### src/rtl/led_seq_pkg.sv
// Shared types and constants for the LED pattern sequencer.
// Holds the switch-mode decode, the FSM state encoding and the step-length helper.
package led_seq_pkg;

  localparam int unsigned LED_W = 4;
  localparam logic [LED_W-1:0] LED_INIT = 4'b0001;
  localparam logic [LED_W-1:0] LED_ALL  = 4'b1111;

  typedef enum logic [1:0] {
    ModeStatic = 2'b00,
    ModeShift  = 2'b01,
    ModeBounce = 2'b10,
    ModeBlink  = 2'b11
  } mode_e;

  typedef enum logic [2:0] {
    StStatic,
    StShift,
    StBounceUp,
    StBounceDown,
    StBlink
  } state_e;

  // Last tick index of a step: a step spans 2^(3-speed) ticks.
  function automatic logic [2:0] step_limit(input logic [1:0] speed);
    logic [3:0] ticks;
    ticks = 4'd8 >> speed;
    return 3'(ticks - 4'd1);
  endfunction

endpackage

### src/rtl/sw_debouncer.sv
// Two-flop synchroniser followed by a per-bit debounce counter.
// A bit's stable value only follows the synced input after a sustained mismatch.
module sw_debouncer #(
  parameter int unsigned WIDTH           = 4,
  parameter int unsigned DEBOUNCE_CYCLES = 1_000_000
) (
  input  logic             clk,
  input  logic             rst,
  input  logic [WIDTH-1:0] raw,
  output logic [WIDTH-1:0] stable
);

  localparam int unsigned CntW = (DEBOUNCE_CYCLES > 1) ? $clog2(DEBOUNCE_CYCLES) : 1;
  localparam logic [CntW-1:0] CntMax = CntW'(DEBOUNCE_CYCLES - 1);

  logic [WIDTH-1:0]           sync1_q, sync2_q;
  logic [WIDTH-1:0]           stable_q, stable_d;
  logic [WIDTH-1:0][CntW-1:0] cnt_q, cnt_d;

  always_comb begin
    stable_d = stable_q;
    cnt_d    = '0;
    for (int i = 0; i < WIDTH; i++) begin
      if (sync2_q[i] != stable_q[i]) begin
        if (cnt_q[i] == CntMax) begin
          stable_d[i] = sync2_q[i];
        end else begin
          cnt_d[i] = cnt_q[i] + CntW'(1);
        end
      end
    end
  end

  always_ff @(posedge clk) begin
    if (rst) begin
      sync1_q  <= '0;
      sync2_q  <= '0;
      stable_q <= '0;
      cnt_q    <= '0;
    end else begin
      sync1_q  <= raw;
      sync2_q  <= sync1_q;
      stable_q <= stable_d;
      cnt_q    <= cnt_d;
    end
  end

  assign stable = stable_q;

endmodule

### src/rtl/led_pattern_sequencer.sv
// Steps a 4-LED pattern chosen by the debounced switches (sw[1:0] mode, sw[3:2] speed).
// Holds the tick prescaler, the per-speed step counter and the pattern FSM.
module led_pattern_sequencer
  import led_seq_pkg::*;
#(
  parameter int unsigned TICK_DIV        = 10_000_000,
  parameter int unsigned DEBOUNCE_CYCLES = 1_000_000
) (
  input  logic             clk,
  input  logic             rst,
  input  logic [LED_W-1:0] sw,
  output logic [LED_W-1:0] led,
  output logic             step_pulse
);

  localparam int unsigned PrescW = $clog2(TICK_DIV);
  localparam logic [PrescW-1:0] PrescMax = PrescW'(TICK_DIV - 1);

  logic [LED_W-1:0]  stable;
  mode_e             mode, mode_q;
  logic [1:0]        speed, speed_q;
  logic              mode_chg, speed_chg;
  logic [PrescW-1:0] presc_q, presc_d;
  logic [2:0]        step_cnt_q, step_cnt_d;
  logic              tick, step;
  state_e            state_q, state_d;
  logic [LED_W-1:0]  led_q, led_d, led_nxt;
  logic              pulse_q, pulse_d;

  sw_debouncer #(
    .WIDTH           (LED_W),
    .DEBOUNCE_CYCLES (DEBOUNCE_CYCLES)
  ) u_sw_debouncer (
    .clk    (clk),
    .rst    (rst),
    .raw    (sw),
    .stable (stable)
  );

  assign mode      = mode_e'(stable[1:0]);
  assign speed     = stable[3:2];
  assign mode_chg  = (mode != mode_q);
  assign speed_chg = (speed != speed_q);

  // Any setting change restarts timing, so a step never lands on a change cycle.
  assign tick = (presc_q == PrescMax);
  assign step = tick && (step_cnt_q == step_limit(speed)) && !mode_chg && !speed_chg;

  always_comb begin
    presc_d    = presc_q;
    step_cnt_d = step_cnt_q;
    if (mode_chg || speed_chg) begin
      presc_d    = '0;
      step_cnt_d = '0;
    end else begin
      presc_d = tick ? '0 : presc_q + PrescW'(1);
      if (step) begin
        step_cnt_d = '0;
      end else if (tick) begin
        step_cnt_d = step_cnt_q + 3'd1;
      end
    end
  end

  always_comb begin
    state_d = state_q;
    led_d   = led_q;
    pulse_d = 1'b0;
    led_nxt = led_q;
    if (mode_chg) begin
      unique case (mode)
        ModeStatic: begin
          state_d = StStatic;
          led_d   = stable;
        end
        ModeShift: begin
          state_d = StShift;
          led_d   = LED_INIT;
        end
        ModeBounce: begin
          state_d = StBounceUp;
          led_d   = LED_INIT;
        end
        ModeBlink: begin
          state_d = StBlink;
          led_d   = LED_ALL;
        end
      endcase
    end else begin
      unique case (state_q)
        StStatic: led_d = stable;
        StShift: begin
          led_nxt = {led_q[LED_W-2:0], led_q[LED_W-1]};
        end
        StBounceUp: begin
          led_nxt = led_q << 1;
          // Reverse on reaching the top so the end value is shown only once.
          if (step && led_nxt == 4'b1000) state_d = StBounceDown;
        end
        StBounceDown: begin
          led_nxt = led_q >> 1;
          if (step && led_nxt == LED_INIT) state_d = StBounceUp;
        end
        StBlink: begin
          led_nxt = (led_q == LED_ALL) ? '0 : LED_ALL;
        end
        default: state_d = StStatic;
      endcase
      if (step && state_q != StStatic) begin
        led_d   = led_nxt;
        pulse_d = 1'b1;
      end
    end
  end

  always_ff @(posedge clk) begin
    if (rst) begin
      mode_q     <= ModeStatic;
      speed_q    <= '0;
      presc_q    <= '0;
      step_cnt_q <= '0;
      state_q    <= StStatic;
      led_q      <= '0;
      pulse_q    <= 1'b0;
    end else begin
      mode_q     <= mode;
      speed_q    <= speed;
      presc_q    <= presc_d;
      step_cnt_q <= step_cnt_d;
      state_q    <= state_d;
      led_q      <= led_d;
      pulse_q    <= pulse_d;
    end
  end

  assign led        = led_q;
  assign step_pulse = pulse_q;

endmodule

### config.mk
export PLATFORM = ihp-sg13g2
export DESIGN_NAME = led_pattern_sequencer
export DESIGN_NICKNAME = d
export VERILOG_FILES = /design/src/rtl/led_seq_pkg.sv /design/src/rtl/sw_debouncer.sv /design/src/rtl/led_pattern_sequencer.sv
export SDC_FILE = /design/constraint.sdc
export NUM_CORES = 1
export LEC_CHECK = 0
export BUFFER_PORTS_ARGS = -buffer_cell sg13g2_buf_2
export CAP_MARGIN = 40
export CORE_MARGIN = 20
export CORE_UTILIZATION = 35
export CTS_CLUSTER_SIZE = 7
export DETAILED_ROUTE_END_ITERATION = 10
export SKIP_LAST_GASP = 1
export SYNTH_ARGS = -nofsm -noshare
export SYNTH_HDL_FRONTEND = slang
export SYNTH_SLANG_ARGS = --single-unit
### constraint.sdc
create_clock -name clk -period 1.66 [get_ports clk]
set_input_delay 0.166 -clock clk [delete_from_list [all_inputs] [get_ports clk]]
set_output_delay 0.166 -clock clk [all_outputs]
set_load 0.02 [all_outputs]
==> results of run 1 <==
## area by class of cell
cell class	instances	area [µm²]	area share
tie cells	131	951	0.0638
clock buffers	49	1500	0.101
multi-input cells	509	5290	0.355
repair buffers	58	499	0.0335
inverters	41	223	0.0150
flip-flops and latches	131	6420	0.431
clock inverters	3	16.3	0.00110
## critical path, stage by stage, from the launching register on
cell and delay [ns]:
sg13g2_dfrbpq_1 0.21, sg13g2_and4_1 0.17, sg13g2_nand4_1 0.11, sg13g2_buf_1 0.15, sg13g2_nor4_2 0.25, sg13g2_nand3_1 0.12, sg13g2_buf_2 0.11, sg13g2_a221oi_1 0.18
sg13g2_mux2_1 0.14
## per-layer routing
layer | up-vias | track usage | part of all wire
Metal5 | - | 0 | 0
Metal4 | 0 | 0 | 0.0085
Metal3 | 50 | 0.0749 | 0.43
Metal2 | 2054 | 0.110 | 0.56
Metal1 | 2782 | - | -
## Yosys cell counts
| cell type | count | area share |
|---|---|---|
| sg13g2_a22oi_1 | 5 | 0.0044 |
| sg13g2_nor4_2 | 6 | 0.011 |
| sg13g2_nor2_1 | 124 | 0.073 |
| sg13g2_or2_1 | 8 | 0.0059 |
| sg13g2_a21o_1 | 2 | 0.0021 |
| sg13g2_xnor2_1 | 61 | 0.072 |
| sg13g2_nand2_1 | 35 | 0.021 |
| sg13g2_nor4_1 | 14 | 0.012 |
| sg13g2_and2_1 | 28 | 0.021 |
| sg13g2_xor2_1 | 42 | 0.049 |
| sg13g2_buf_2 | 12 | 0.0088 |
| sg13g2_a221oi_1 | 7 | 0.0082 |
| sg13g2_a21oi_1 | 22 | 0.016 |
| sg13g2_nor3_1 | 13 | 0.0096 |
| sg13g2_nand3b_1 | 2 | 0.0021 |
| sg13g2_or3_1 | 5 | 0.0052 |
| sg13g2_nand3_1 | 31 | 0.023 |
| sg13g2_tiehi | 1 | 0.00059 |
| sg13g2_or4_2 | 1 | 0.0013 |
| sg13g2_nand2b_1 | 20 | 0.015 |
| sg13g2_mux2_1 | 4 | 0.0059 |
| sg13g2_nand4_1 | 32 | 0.028 |
| sg13g2_dfrbpq_1 | 131 | 0.52 |
| sg13g2_o21ai_1 | 11 | 0.0081 |
| sg13g2_buf_4 | 3 | 0.0035 |
| sg13g2_buf_1 | 31 | 0.018 |
| sg13g2_and3_1 | 6 | 0.0062 |
| sg13g2_and4_1 | 14 | 0.016 |
| sg13g2_nor2b_1 | 14 | 0.010 |
| sg13g2_inv_1 | 41 | 0.018 |
| sg13g2_or4_1 | 2 | 0.0024 |
| sg13g2_buf_8 | 1 | 0.0019 |
## cells in the final DEF, fill, tap and decap left out, drive strengths merged
| master | n |
|---|---|
| or4 | 3 |
| a21o | 2 |
| and2 | 28 |
| xnor2 | 61 |
| nor4 | 20 |
| dlygate4sd3 | 6 |
| o21ai | 11 |
| a22oi | 5 |
| inv | 44 |
| buf | 101 |
| tiehi | 131 |
| nand3 | 31 |
| nand2 | 35 |
| xor2 | 42 |
| nand2b | 20 |
| nand3b | 2 |
| a21oi | 22 |
| nor2 | 124 |
| mux2 | 4 |
| a221oi | 7 |
| dfrbpq | 131 |
| and3 | 6 |
| nor2b | 14 |
| or2 | 8 |
| nand4 | 32 |
| and4 | 14 |
| nor3 | 13 |
| or3 | 5 |
## how the worst max path moves through the flow
| stage | endpoint | slack, ns | startpoint | cells past startpoint |
|---|---|---|---|---|
| floorplan | led[1] | 0.22 | presc_q[1] | 8 |
| global placement | led[2] | 0.17 | presc_q[0] | 7 |
| global route | led[2] | 0.009 | presc_q[1] | 8 |
| finish | led[2] | 0.10 | presc_q[1] | 8 |
| detailed placement | led[2] | 0.13 | presc_q[1] | 7 |
| CTS | led[2] | 0.11 | presc_q[1] | 7 |
## registers in the layout (all words and copies together), names as in the netlist
name and count:
step_cnt_q 3, step_pulse 1, u_sw_debouncer.sync1_q 4, presc_q 24, mode_q 2, speed_q 2
u_sw_debouncer.cnt_q 80, led 4, u_sw_debouncer.stable 4, state_q 3, u_sw_debouncer.sync2_q 4
## logic make-up after synthesis
| logic type | Yosys count | synth area share |
|---|---|---|
| AND/OR/NAND/NOR | 355 | 0.262 |
| flip-flops | 131 | 0.520 |
| XOR/XNOR | 103 | 0.121 |
| buffers and inverters | 88 | 0.0506 |
| AO/OA/AOI/OAI | 47 | 0.0390 |
| multiplexers | 4 | 0.00589 |
| other | 1 | 0.000589 |
## where the power goes
| part | internal [mW] | switching [mW] |
|---|---|---|
| registers | 4.30 | 0.00791 |
| clock network | 2.86 | 1.14 |
| logic | 0.0265 | 0.0630 |
## through the flow
stage / util / setup slack [ns] / cells
floorplan: - / 0.217 / 859
global placement: 0.390 / 0.174 / 859
detailed placement: 0.390 / 0.125 / 859
CTS: 0.437 / 0.111 / 917
global route: 0.439 / 0.00949 / 922
finish: 0.439 / 0.103 / 922
## what timing repair did
action	CTS	global route
setup endpoints to repair	0	14
resized for setup	0	2
hold buffers	6	0
setup buffers	0	5
hold endpoints to repair	6	0
==> impl_results.md, run 1 <==
* Count of final hold-check violations at 0
* Antenna Nets Post-Route at 0
* Worst-case hold slack at 0.256 ns
* Crit share post-route at 0.938
* Worst-case vdd ir drop at 0.00997 V
* R2R Setup Slk at 0.10 ns
* Global-route wire length before repair at 28500 µm
* Count of cells along the worst register-to-register path at 8
* Metal4 Routed Length at 142 µm
* Count of yosys warnings during synthesis at 1
* Number of fill cells at just over 2000
* Violation count after the first detailed-route iteration at 173
* Endpoint kind of the worst setup timing path: flop
* Final-report max-slew violation count at 0
* Setup Total Neg Slack at 0 ns
* Remaining global-route overflow at 0
* Clock tree from TritonCTS: built
* Clock-pin transition on the worst setup and hold timing paths at 0.02 ns
* Outcome: complete, but fails checks
* Clock H-tree levels at 5
* Clock root buffer master: sg13g2_buf_8
* Std cell rows at 48
* Total length of routed Metal3 wires at slightly above 7000 µm
* Final antenna diode count at 0
* Transition time at the pin with the least slew margin at 0.297 ns
* Final weighted congestion of routability-driven global placement at 0.459
* Number of setup violations in the final report at 0
* Number of remaining DRC errors at 0
* Cell Area, Placed at 13200 µm²
* # IOs at 11
* Remaining max-slew budget at the tightest pin at 0.882
* Antenna violations before repair at 0
* Minimum clock period after layout at 1.56 ns
* Maximum clock frequency at 642 MHz
* Placeable core region at between 30000 and 40000 µm²
* Detailed Route WL at between 15000 and 20000 µm
* Final HPWL from detailed placement at roughly 12000 µm
* Net total in the final layout at roughly 900
* Total standard cell area after synthesis at 12300 µm²
* Number of cells produced by synthesis at ~730
* Worst setup skew after layout at approximately 0.0077 ns
* First-pass detailed-route iteration total at 4
* Die area at slightly above 50000 µm²
* Kind of start point of the critical path: flop
* Die width at 228 µm
* Max-cap check violation count at 0
* LEAKAGE at 1270 nW
* Number of global-route vias before repair at 5028
* Clock sinks at between 100 and 150
* PwrDens at 563 nW/µm²
* Failing checks: max-fanout violations
* Critical R2R Launch: presc_q[1]
* Type of the worst setup path: reg2reg
* Total of flip-flops plus latches after synthesis at between 100 and 150
* Routed length per instance at 18.1 µm
* Area grow syn2layout at 20.9%
* Die height at 228 µm
* Num CTS Buffers at 49
* Area of all placed cells without fillers at 14900 µm²
* Worst reg2reg endpoint: led[2]
* Effective utilization at floorplan at 0.363
* Tapcells inserted at 0
* Largest net degree at the start of global routing at 17
* Total chip power at between 8 and 9 mW
* RSZ-0062 raised after global routing: false
* Biggest fanout along the worst timing path at 5
* End point of the worst hold path: u_sw_debouncer.sync2_q[3]
* Share of cells above drive strength 1 at 0.0770
* Fraction of the yosys area taken by sequential cells at 0.520
* Worst EP required at 1.91 ns
* Post-route Metal2 wirelength at 9400 µm
* Number of vias per cell after detailed routing at between 5 and 6
* Type of the most critical hold path: reg2reg
* Quantity of I/O buffers inserted on ports at 10
* Source-to-sink clock delay at the later pin of the worst-skew pair at between 0.3 and 0.4 ns
* Start point of the worst hold path: u_sw_debouncer.sync1_q[3]
* Avg Synthesized Cell Area at around 17 µm²
* Max clock buf depth at 3
* Pins over their fanout limit at 1
* Distinct cell type count after synthesis at 32
* Hold-critical path depth at 1
* Global-route usage over all layers at 0.0454
* Via count of the routed design at 4886
* Critical path arrival at 1.80 ns
No activity file was read; power rests on OpenSTA's default activity.
==> run 2, diff against run 1 <==
--- a/config.mk
+++ b/config.mk
@@ -5,6 +5,7 @@
 export SDC_FILE = /design/constraint.sdc
 export NUM_CORES = 1
 export LEC_CHECK = 0
+export ABC_AREA = 1
 export BUFFER_PORTS_ARGS = -buffer_cell sg13g2_buf_2
 export CAP_MARGIN = 40
 export CORE_MARGIN = 20
==> impl_results.md, run 2 <==
* Net total in the final layout at 994 (was 927)
* Area grow syn2layout at 32.2% (was 20.9%)
* RSZ-0062 raised after global routing: true (was false)
* Endpoint kind of the worst setup timing path: flop (unchanged)
* Number of setup violations in the final report at 0 (unchanged)
* Switching fraction of total power at 0.143 (was 0.144)
* Crit share post-route at 0.987 (was 0.938)
* Die area at 47600 µm² (was 51800 µm²)
* Setup Total Neg Slack at 0 ns (unchanged)
* Global-route usage over all layers at 0.0439 (was 0.0454)
* Count of yosys warnings during synthesis at 1 (unchanged)
* Std cell rows at 46 (was 48)
* Count of final hold-check violations at 0 (unchanged)
* Ys flop type: sg13g2_dfrbpq_1 (unchanged)
* Final-report max-slew violation count at 0 (unchanged)
* Tapcells inserted at 0 (unchanged)
* Antenna violations before repair at 0 (unchanged)
* Source-to-sink clock delay at the later pin of the worst-skew pair at 0.37 ns (about the same)
* Worst-case hold slack at 0.260 ns (was 0.256 ns)
* Minimum clock period after layout at 1.64 ns (was 1.56 ns)
* Total standard cell area after synthesis at 11100 µm² (was 12300 µm²)
* Fraction of the yosys area taken by sequential cells at 0.578 (was 0.520)
* Placeable core region at 30900 µm² (was 34000 µm²)
* Number of vias per cell after detailed routing at 4.88 (was 5.30)
* Remaining max-slew budget at the tightest pin at 0.891 (was 0.882)
* Antenna Nets Post-Route at 0 (unchanged)
* Final HPWL from detailed placement at 10800 µm (was 11800 µm)
* Clock-pin transition on the worst setup and hold timing paths at 0.02 ns (about the same)
* Switching power at 1.20 mW (was 1.21 mW)
* Clock tree from TritonCTS: built (unchanged)
* Distinct cell type count after synthesis at 27 (was 32)
* Pins over their fanout limit at 1 (unchanged)
* Worst setup margin at 0.0219 ns (was 0.103 ns)
* Leading cell types in the layout, fill and taps excluded: sg13g2_nor2_1 (132), sg13g2_tiehi (131), sg13g2_dfrbpq_1 (123) (was sg13g2_dfrbpq_1 (131), sg13g2_tiehi (131), sg13g2_nor2_1 (124))
* Worst-case vdd ir drop at 0.00661 V (was 0.00997 V)
* Top cell types by occurrence after synthesis: sg13g2_nor2_1 (139), sg13g2_dfrbpq_1 (131), sg13g2_nor3_1 (108) (was sg13g2_dfrbpq_1 (131), sg13g2_nor2_1 (124), sg13g2_xnor2_1 (61))
* Maximum clock frequency at 610 MHz (was 642 MHz)
* Worst setup skew after layout at 0.00488 ns (was 0.00766 ns)
* Reg with most FFs: u_sw_debouncer.cnt_q (unchanged)
* Kind of start point of the critical path: flop (unchanged)
* Worst EP required at 1.90 ns (was 1.91 ns)
* Violation count after the first detailed-route iteration at 119 (was 173)
* Global-route wire length before repair at 25400 µm (was 28500 µm)
* Worst path buffer plus inverter count at 3 (was 2)
* Num CTS Buffers at 49 (unchanged)
* Clock sinks at 131 (unchanged)
* Area of all placed cells without fillers at 14700 µm² (was 14900 µm²)
* Cell Int Power at 7.19 mW (was 7.18 mW)
* Remaining global-route overflow at 0 (unchanged)
* Share of cells above drive strength 1 at 0.172 (was 0.0770)
* Failing checks: max-fanout violations (unchanged)
* Total length of routed Metal3 wires at 6370 µm (was 7140 µm)
* Total chip power at 8.39 mW (about the same)
* List of cells traversed by the critical path: nand2_2 > nor3_2 > nand4_1 > buf_1 > nor3_1 > buf_2 > nand3_1 > buf_4 > o21ai_1 > a21oi_1 > nand2b_1 > nand2_1 > o21ai_1 > a21oi_1 (was and4_1 > nand4_1 > buf_1 > nor4_2 > nand3_1 > buf_2 > a221oi_1 > mux2_1)
* # IOs at 11 (unchanged)
* Detailed Route WL at 15200 µm (was 16700 µm)
* Routed length per instance at 15.3 µm (was 18.1 µm)
* Post-route Metal2 wirelength at 8570 µm (was 9400 µm)
* Leading registers by flop count: u_sw_debouncer.cnt_q: 80 flops, presc_q: 24 flops (unchanged)
* Max clock buf depth at 3 (unchanged)
* Final antenna diode count at 0 (unchanged)
* Largest net degree at the start of global routing at 17 (unchanged)
* Slowest stage cell on the critical path: sg13g2_dfrbpq_2 (was sg13g2_nor4_2)
* Via count of the routed design at 4833 (was 4886)
* Clock root buffer master: sg13g2_buf_8 (unchanged)
* Effective utilization at floorplan at 0.360 (was 0.363)
* Number of global-route vias before repair at 4793 (was 5028)
* Relative contribution of sequential cells to total power at 0.513 (about the same)
* Portion of total power attributed to combinational logic at 0.011 (about the same)
* Clock H-tree levels at 5 (unchanged)
* Top cells by area in the synthesized netlist: sg13g2_dfrbpq_1 (58%), sg13g2_nor2_1 (9.1%), sg13g2_nor3_1 (8.8%) (was sg13g2_dfrbpq_1 (52%), sg13g2_nor2_1 (7.3%), sg13g2_xnor2_1 (7.2%))
* Number of cells produced by synthesis at 704 (was 729)
* Avg Synthesized Cell Area at 15.8 µm² (was 16.9 µm²)
* Most frequent cell after synthesis: sg13g2_nor2_1 (was sg13g2_dfrbpq_1)
* Transition time at the pin with the least slew margin at 0.272 ns (was 0.297 ns)
* Type of the worst setup path: reg2reg (unchanged)
* Most common cell after layout, fill and taps aside: sg13g2_nor2_1
* Die width at 218 µm (was 228 µm)
* Total of flip-flops plus latches after synthesis at 131 (unchanged)
* Quantity of I/O buffers inserted on ports at 10 (unchanged)
* Max FFs per register at 80 (unchanged)
* DP Worst Slack at -0.0145 ns (was 0.125 ns)
* Area fraction of the dominant cell type after synthesis at 0.578 (was 0.520)
* Uppermost routed layer: Metal4 (unchanged)
* Die height at 218 µm (was 228 µm)
* Cell Area, Placed at 12600 µm² (was 13200 µm²)
* Max-cap check violation count at 0 (unchanged)
* Number of remaining DRC errors at 0 (unchanged)
* Critical path arrival at 1.87 ns (was 1.80 ns)
* Family of cells with the greatest summed delay on the critical path: simple AND/OR/NAND/NOR gates (unchanged)
* Outcome: complete, but fails checks (unchanged)
* First-pass detailed-route iteration total at 4 (unchanged)
* Biggest fanout along the worst timing path at 5 (unchanged)
* Clock network fraction of design power at 0.476 (about the same)
* Largest incremental delay on the critical path at 0.19 ns (was 0.25 ns)
* Final weighted congestion of routability-driven global placement at 0.463 (was 0.459)
* Type of the most critical hold path: reg2reg (unchanged)
* LEAKAGE at 1090 nW (was 1270 nW)
* PwrDens at 571 nW/µm² (was 563 nW/µm²)
* Metal4 Routed Length at 225 µm (was 142 µm)
* Cell type contributing the most total cell area after synthesis: sg13g2_dfrbpq_1 (unchanged)
## run 2: logic make-up after synthesis
family          share of synthesized area
compound gates                     0.0392
flops                               0.578
buf+inv                            0.0575
simple gates                        0.316
other cells                      0.000653
xor+xnor                          0.00915
## run 2: layout make-up
| cell class | instances | area, µm² |
|---|---|---|
| clock buffer | 50 | 1510 |
| fill | 1810 | 16200 |
| tie | 131 | 951 |
| multi-input combinational | 460 | 4290 |
| timing repair buffer | 119 | 953 |
| clock inverter | 3 | 16.3 |
| sequential | 131 | 6430 |
| inverter | 96 | 526 |
## run 2: metrics by stage
step                std cells   util
floorplan                 834      -
global placement          894  0.409
detailed placement        894  0.409
CTS                       955  0.462
global route              990  0.475
finish                    990  0.475
## run 2: power by group through the flow
stage                     Combinational [mW]  Sequential [mW]  Clock, mW
final                                 0.0926             4.30       3.99
after global routing                   0.109             4.30       4.24
after CTS                             0.0875             4.30       4.06
after detailed placement              0.0797             4.34          0
after global placement                0.0796             4.34          0
after floorplan                       0.0606             4.33          0
## run 2: final timing paths
check                                  from                         to  slack [ns]  depth (start not counted)
setup / recovery                 presc_q[0]                 state_q[0]        0.02                         14
hold / removal    u_sw_debouncer.sync1_q[2]  u_sw_debouncer.sync2_q[2]        0.26                          1
setup reg to reg                 presc_q[0]                 state_q[0]        0.02                         14
hold reg to reg   u_sw_debouncer.sync1_q[2]  u_sw_debouncer.sync2_q[2]        0.26                          1
## run 2: layer usage
layer	GRT usage	vias up
Metal3	0.0721	38
Metal2	0.107	1966
Metal1	-	2829
Metal5	0	-
Metal4	0	0
## run 2: what timing repair did
| action | CTS | global route |
|---|---|---|
| resized for setup | 2 | 42 |
| pin swaps | 5 | 36 |
| hold endpoints to repair | 5 | 0 |
| setup endpoints to repair | 5 | 32 |
| setup buffers | 3 | 35 |
| hold buffers | 5 | 0 |
==> run 3, diff against run 2 <==
==> constraint.sdc (replaced) <==
create_clock -name clk -period 1.66 [get_ports clk]
set_input_delay 0.332 -clock clk [delete_from_list [all_inputs] [get_ports clk]]
set_output_delay 0.332 -clock clk [all_outputs]
set_load 0.02 [all_outputs]
==> impl_results.md, run 3 (synthesis results as in run 2) <==
* Max clock buf depth at 3 (unchanged)
* Final HPWL from detailed placement at 11000 µm (was 10800 µm)
* Clock-pin transition on the worst setup and hold timing paths at 0.02 ns (about the same)
* Number of global-route vias before repair at 4921 (was 4793)
* Worst path buffer plus inverter count at 10 (was 3)
* Tapcells inserted at 0 (unchanged)
* LEAKAGE at 1080 nW (was 1090 nW)
* Number of remaining DRC errors at 0 (unchanged)
* Final-report max-slew violation count at 0 (unchanged)
* Antenna violations before repair at 0 (unchanged)
* Antenna Nets Post-Route at 0 (unchanged)
* Slowest stage cell on the critical path: sg13g2_dfrbpq_2 (unchanged)
* Maximum clock frequency at 589 MHz (was 610 MHz)
* Max FFs per register at 80 (unchanged)
* Count of final hold-check violations at 0 (unchanged)
* Instance count after placement with tap cells included at 893 (was 894)
* Global-route usage over all layers at 0.0457 (was 0.0439)
* Endpoint kind of the worst setup timing path: flop (unchanged)
* Critical path's most frequent cell: sg13g2_buf_1
* List of cells traversed by the critical path: nand2_2 > nor2b_2 > nand2_2 > nor2b_2 > nand2_2 > nor2b_2 > nand2_2 > nor2_2 > buf_1 > buf_1 > buf_1 > buf_1 > buf_1 > buf_1 > buf_1 > buf_1 > buf_1 > buf_1 > nor2_1 > nor3_1 (was nand2_2 > nor3_2 > nand4_1 > buf_1 > nor3_1 > buf_2 > nand3_1 > buf_4 > o21ai_1 > a21oi_1 > nand2b_1 > nand2_1 > o21ai_1 > a21oi_1)
* Leading registers by flop count: u_sw_debouncer.cnt_q: 80 flops, presc_q: 24 flops (unchanged)
* Leading cell types in the layout, fill and taps excluded: sg13g2_tiehi (131), sg13g2_nor2_1 (129), sg13g2_dfrbpq_1 (123) (was sg13g2_nor2_1 (132), sg13g2_tiehi (131), sg13g2_dfrbpq_1 (123))
* Source-to-sink clock delay at the later pin of the worst-skew pair at 0.37 ns (about the same)
* # IOs at 11 (unchanged)
* Routed length per instance at 15.9 µm (was 15.3 µm)
* Kind of start point of the critical path: flop (unchanged)
* Via count of the routed design at 4881 (was 4833)
* Largest net degree at the start of global routing at 17 (unchanged)
* Largest incremental delay on the critical path at 0.18 ns (was 0.19 ns)
* Num CTS Buffers at 49 (unchanged)
* Family of cells with the greatest summed delay on the critical path: buffers and inverters (was simple AND/OR/NAND/NOR gates)
* DP Worst Slack at -0.000355 ns (was -0.0145 ns)
* Quantity of I/O buffers inserted on ports at 10 (unchanged)
* Worst EP required at 1.89 ns (was 1.90 ns)
* RSZ-0062 raised after global routing: true (unchanged)
* Clock sinks at 131 (unchanged)
* Die area at 47600 µm² (unchanged)
* Clock root buffer master: sg13g2_buf_8 (unchanged)
* First-pass detailed-route iteration total at 4 (unchanged)
* Worst setup margin at -0.0385 ns (was 0.0219 ns)
* Worst-case vdd ir drop at 0.00703 V (was 0.00661 V)
* Outcome: complete, but fails checks (unchanged)
* Area grow syn2layout at 32.0% (was 32.2%)
* Clock tree from TritonCTS: built (unchanged)
* Type of the worst setup path: reg2reg (unchanged)
* Effective utilization at floorplan at 0.360 (unchanged)
* Type of the most critical hold path: in2reg (was reg2reg)
* Cts-stage hold buffer count at 0 (was 5)
* Most common cell after layout, fill and taps aside: sg13g2_tiehi (was sg13g2_nor2_1)
* Crit share post-route at 1.02 (was 0.987)
* Detailed Route WL at 15700 µm (was 15200 µm)
* Final antenna diode count at 0 (unchanged)
* Share of cells above drive strength 1 at 0.185 (was 0.172)
* Die width at 218 µm (unchanged)
* Biggest fanout along the worst timing path at 2 (was 5)
* Final weighted congestion of routability-driven global placement at 0.462 (was 0.463)
* Pins over their fanout limit at 1 (unchanged)
* Remaining global-route overflow at 0 (unchanged)
* Std cell rows at 46 (unchanged)
* Die height at 218 µm (unchanged)
* Critical path arrival at 1.93 ns (was 1.87 ns)
* Transition time at the pin with the least slew margin at 0.187 ns (was 0.272 ns)
* Post-layout util at 0.475 (about the same)
* Max-cap check violation count at 0 (unchanged)
* Worst setup skew after layout at 0.0114 ns (was 0.00488 ns)
* Placeable core region at 30900 µm² (unchanged)
* Remaining max-slew budget at the tightest pin at 0.925 (was 0.891)
* Reg with most FFs: u_sw_debouncer.cnt_q (unchanged)
* Minimum clock period after layout at 1.70 ns (was 1.64 ns)
* Number of setup violations in the final report at 1 (was 0)
* Failing checks: max-fanout violations, negative setup slack (was max-fanout violations)
* Count of placed standard cells in the final layout, fillers left out at 986 (was 990)
* Violation count after the first detailed-route iteration at 171 (was 119)
* PwrDens at 571 nW/µm² (about the same)
* Clock H-tree levels at 5 (unchanged)
* Global-route wire length before repair at 26400 µm (was 25400 µm)
* Number of vias per cell after detailed routing at 4.95 (was 4.88)
* Net total in the final layout at 990 (was 994)
==> run 3: metrics by stage <==
stage / TNS (ns) / instance area, µm² / power [mW] / hold slack, ns
3_5_place_dp: -0.000355 / 12600 / 4.42 / 0.254
2_1_floorplan: -0.203 / 12200 / 4.39 / 0.246
4_1_cts: 0 / 14200 / 8.44 / 0.0880
6_report: -0.0385 / 14700 / 8.37 / 0.0977
5_1_grt: -2.23 / 14700 / 8.63 / 0.0636
3_3_place_gp: 0 / 12600 / 4.42 / 0.249
==> run 3: area by class of cell <==
class / count / area (µm²)
timing repair buffer: 115 / 884
sequential: 131 / 6430
clock inverter: 3 / 16.3
tie: 131 / 951
clock buffer: 50 / 1510
inverter: 96 / 530
fill: 1834 / 16200
multi-input combinational: 460 / 4330
==> run 3: final timing paths <==
path / startpoint / endpoint / slack, ns / cells after the start
hold / removal: rst / u_sw_debouncer.sync2_q[1] / 0.1 / 2
hold reg to reg: u_sw_debouncer.sync1_q[2] / u_sw_debouncer.sync2_q[2] / 0.26 / 1
setup reg to reg: u_sw_debouncer.cnt_q[0] / u_sw_debouncer.cnt_q[9] / -0.04 / 20
setup / recovery: u_sw_debouncer.cnt_q[0] / u_sw_debouncer.cnt_q[9] / -0.04 / 20
==> run 3: repair_timing <==
action                                  in CTS  in global routing
pin swaps                                    3                 33
resized for setup                            1                 53
setup buffers                                3                 39
endpoints found under the setup margin       5                 38
cloned                                       0                  0
==> run 3: per-layer routing <==
layer | GRT usage | wire length (µm)
Metal2 | 0.114 | 9060
Metal3 | 0.0734 | 6320
Metal4 | 0 | 230
Metal5 | 0 | 37
==> run 3: where the power goes <==
| group | switching (mW) | internal (mW) |
|---|---|---|
| clock network | 1.12 | 2.86 |
| logic | 0.0671 | 0.0207 |
| registers | 0.00543 | 4.30 |
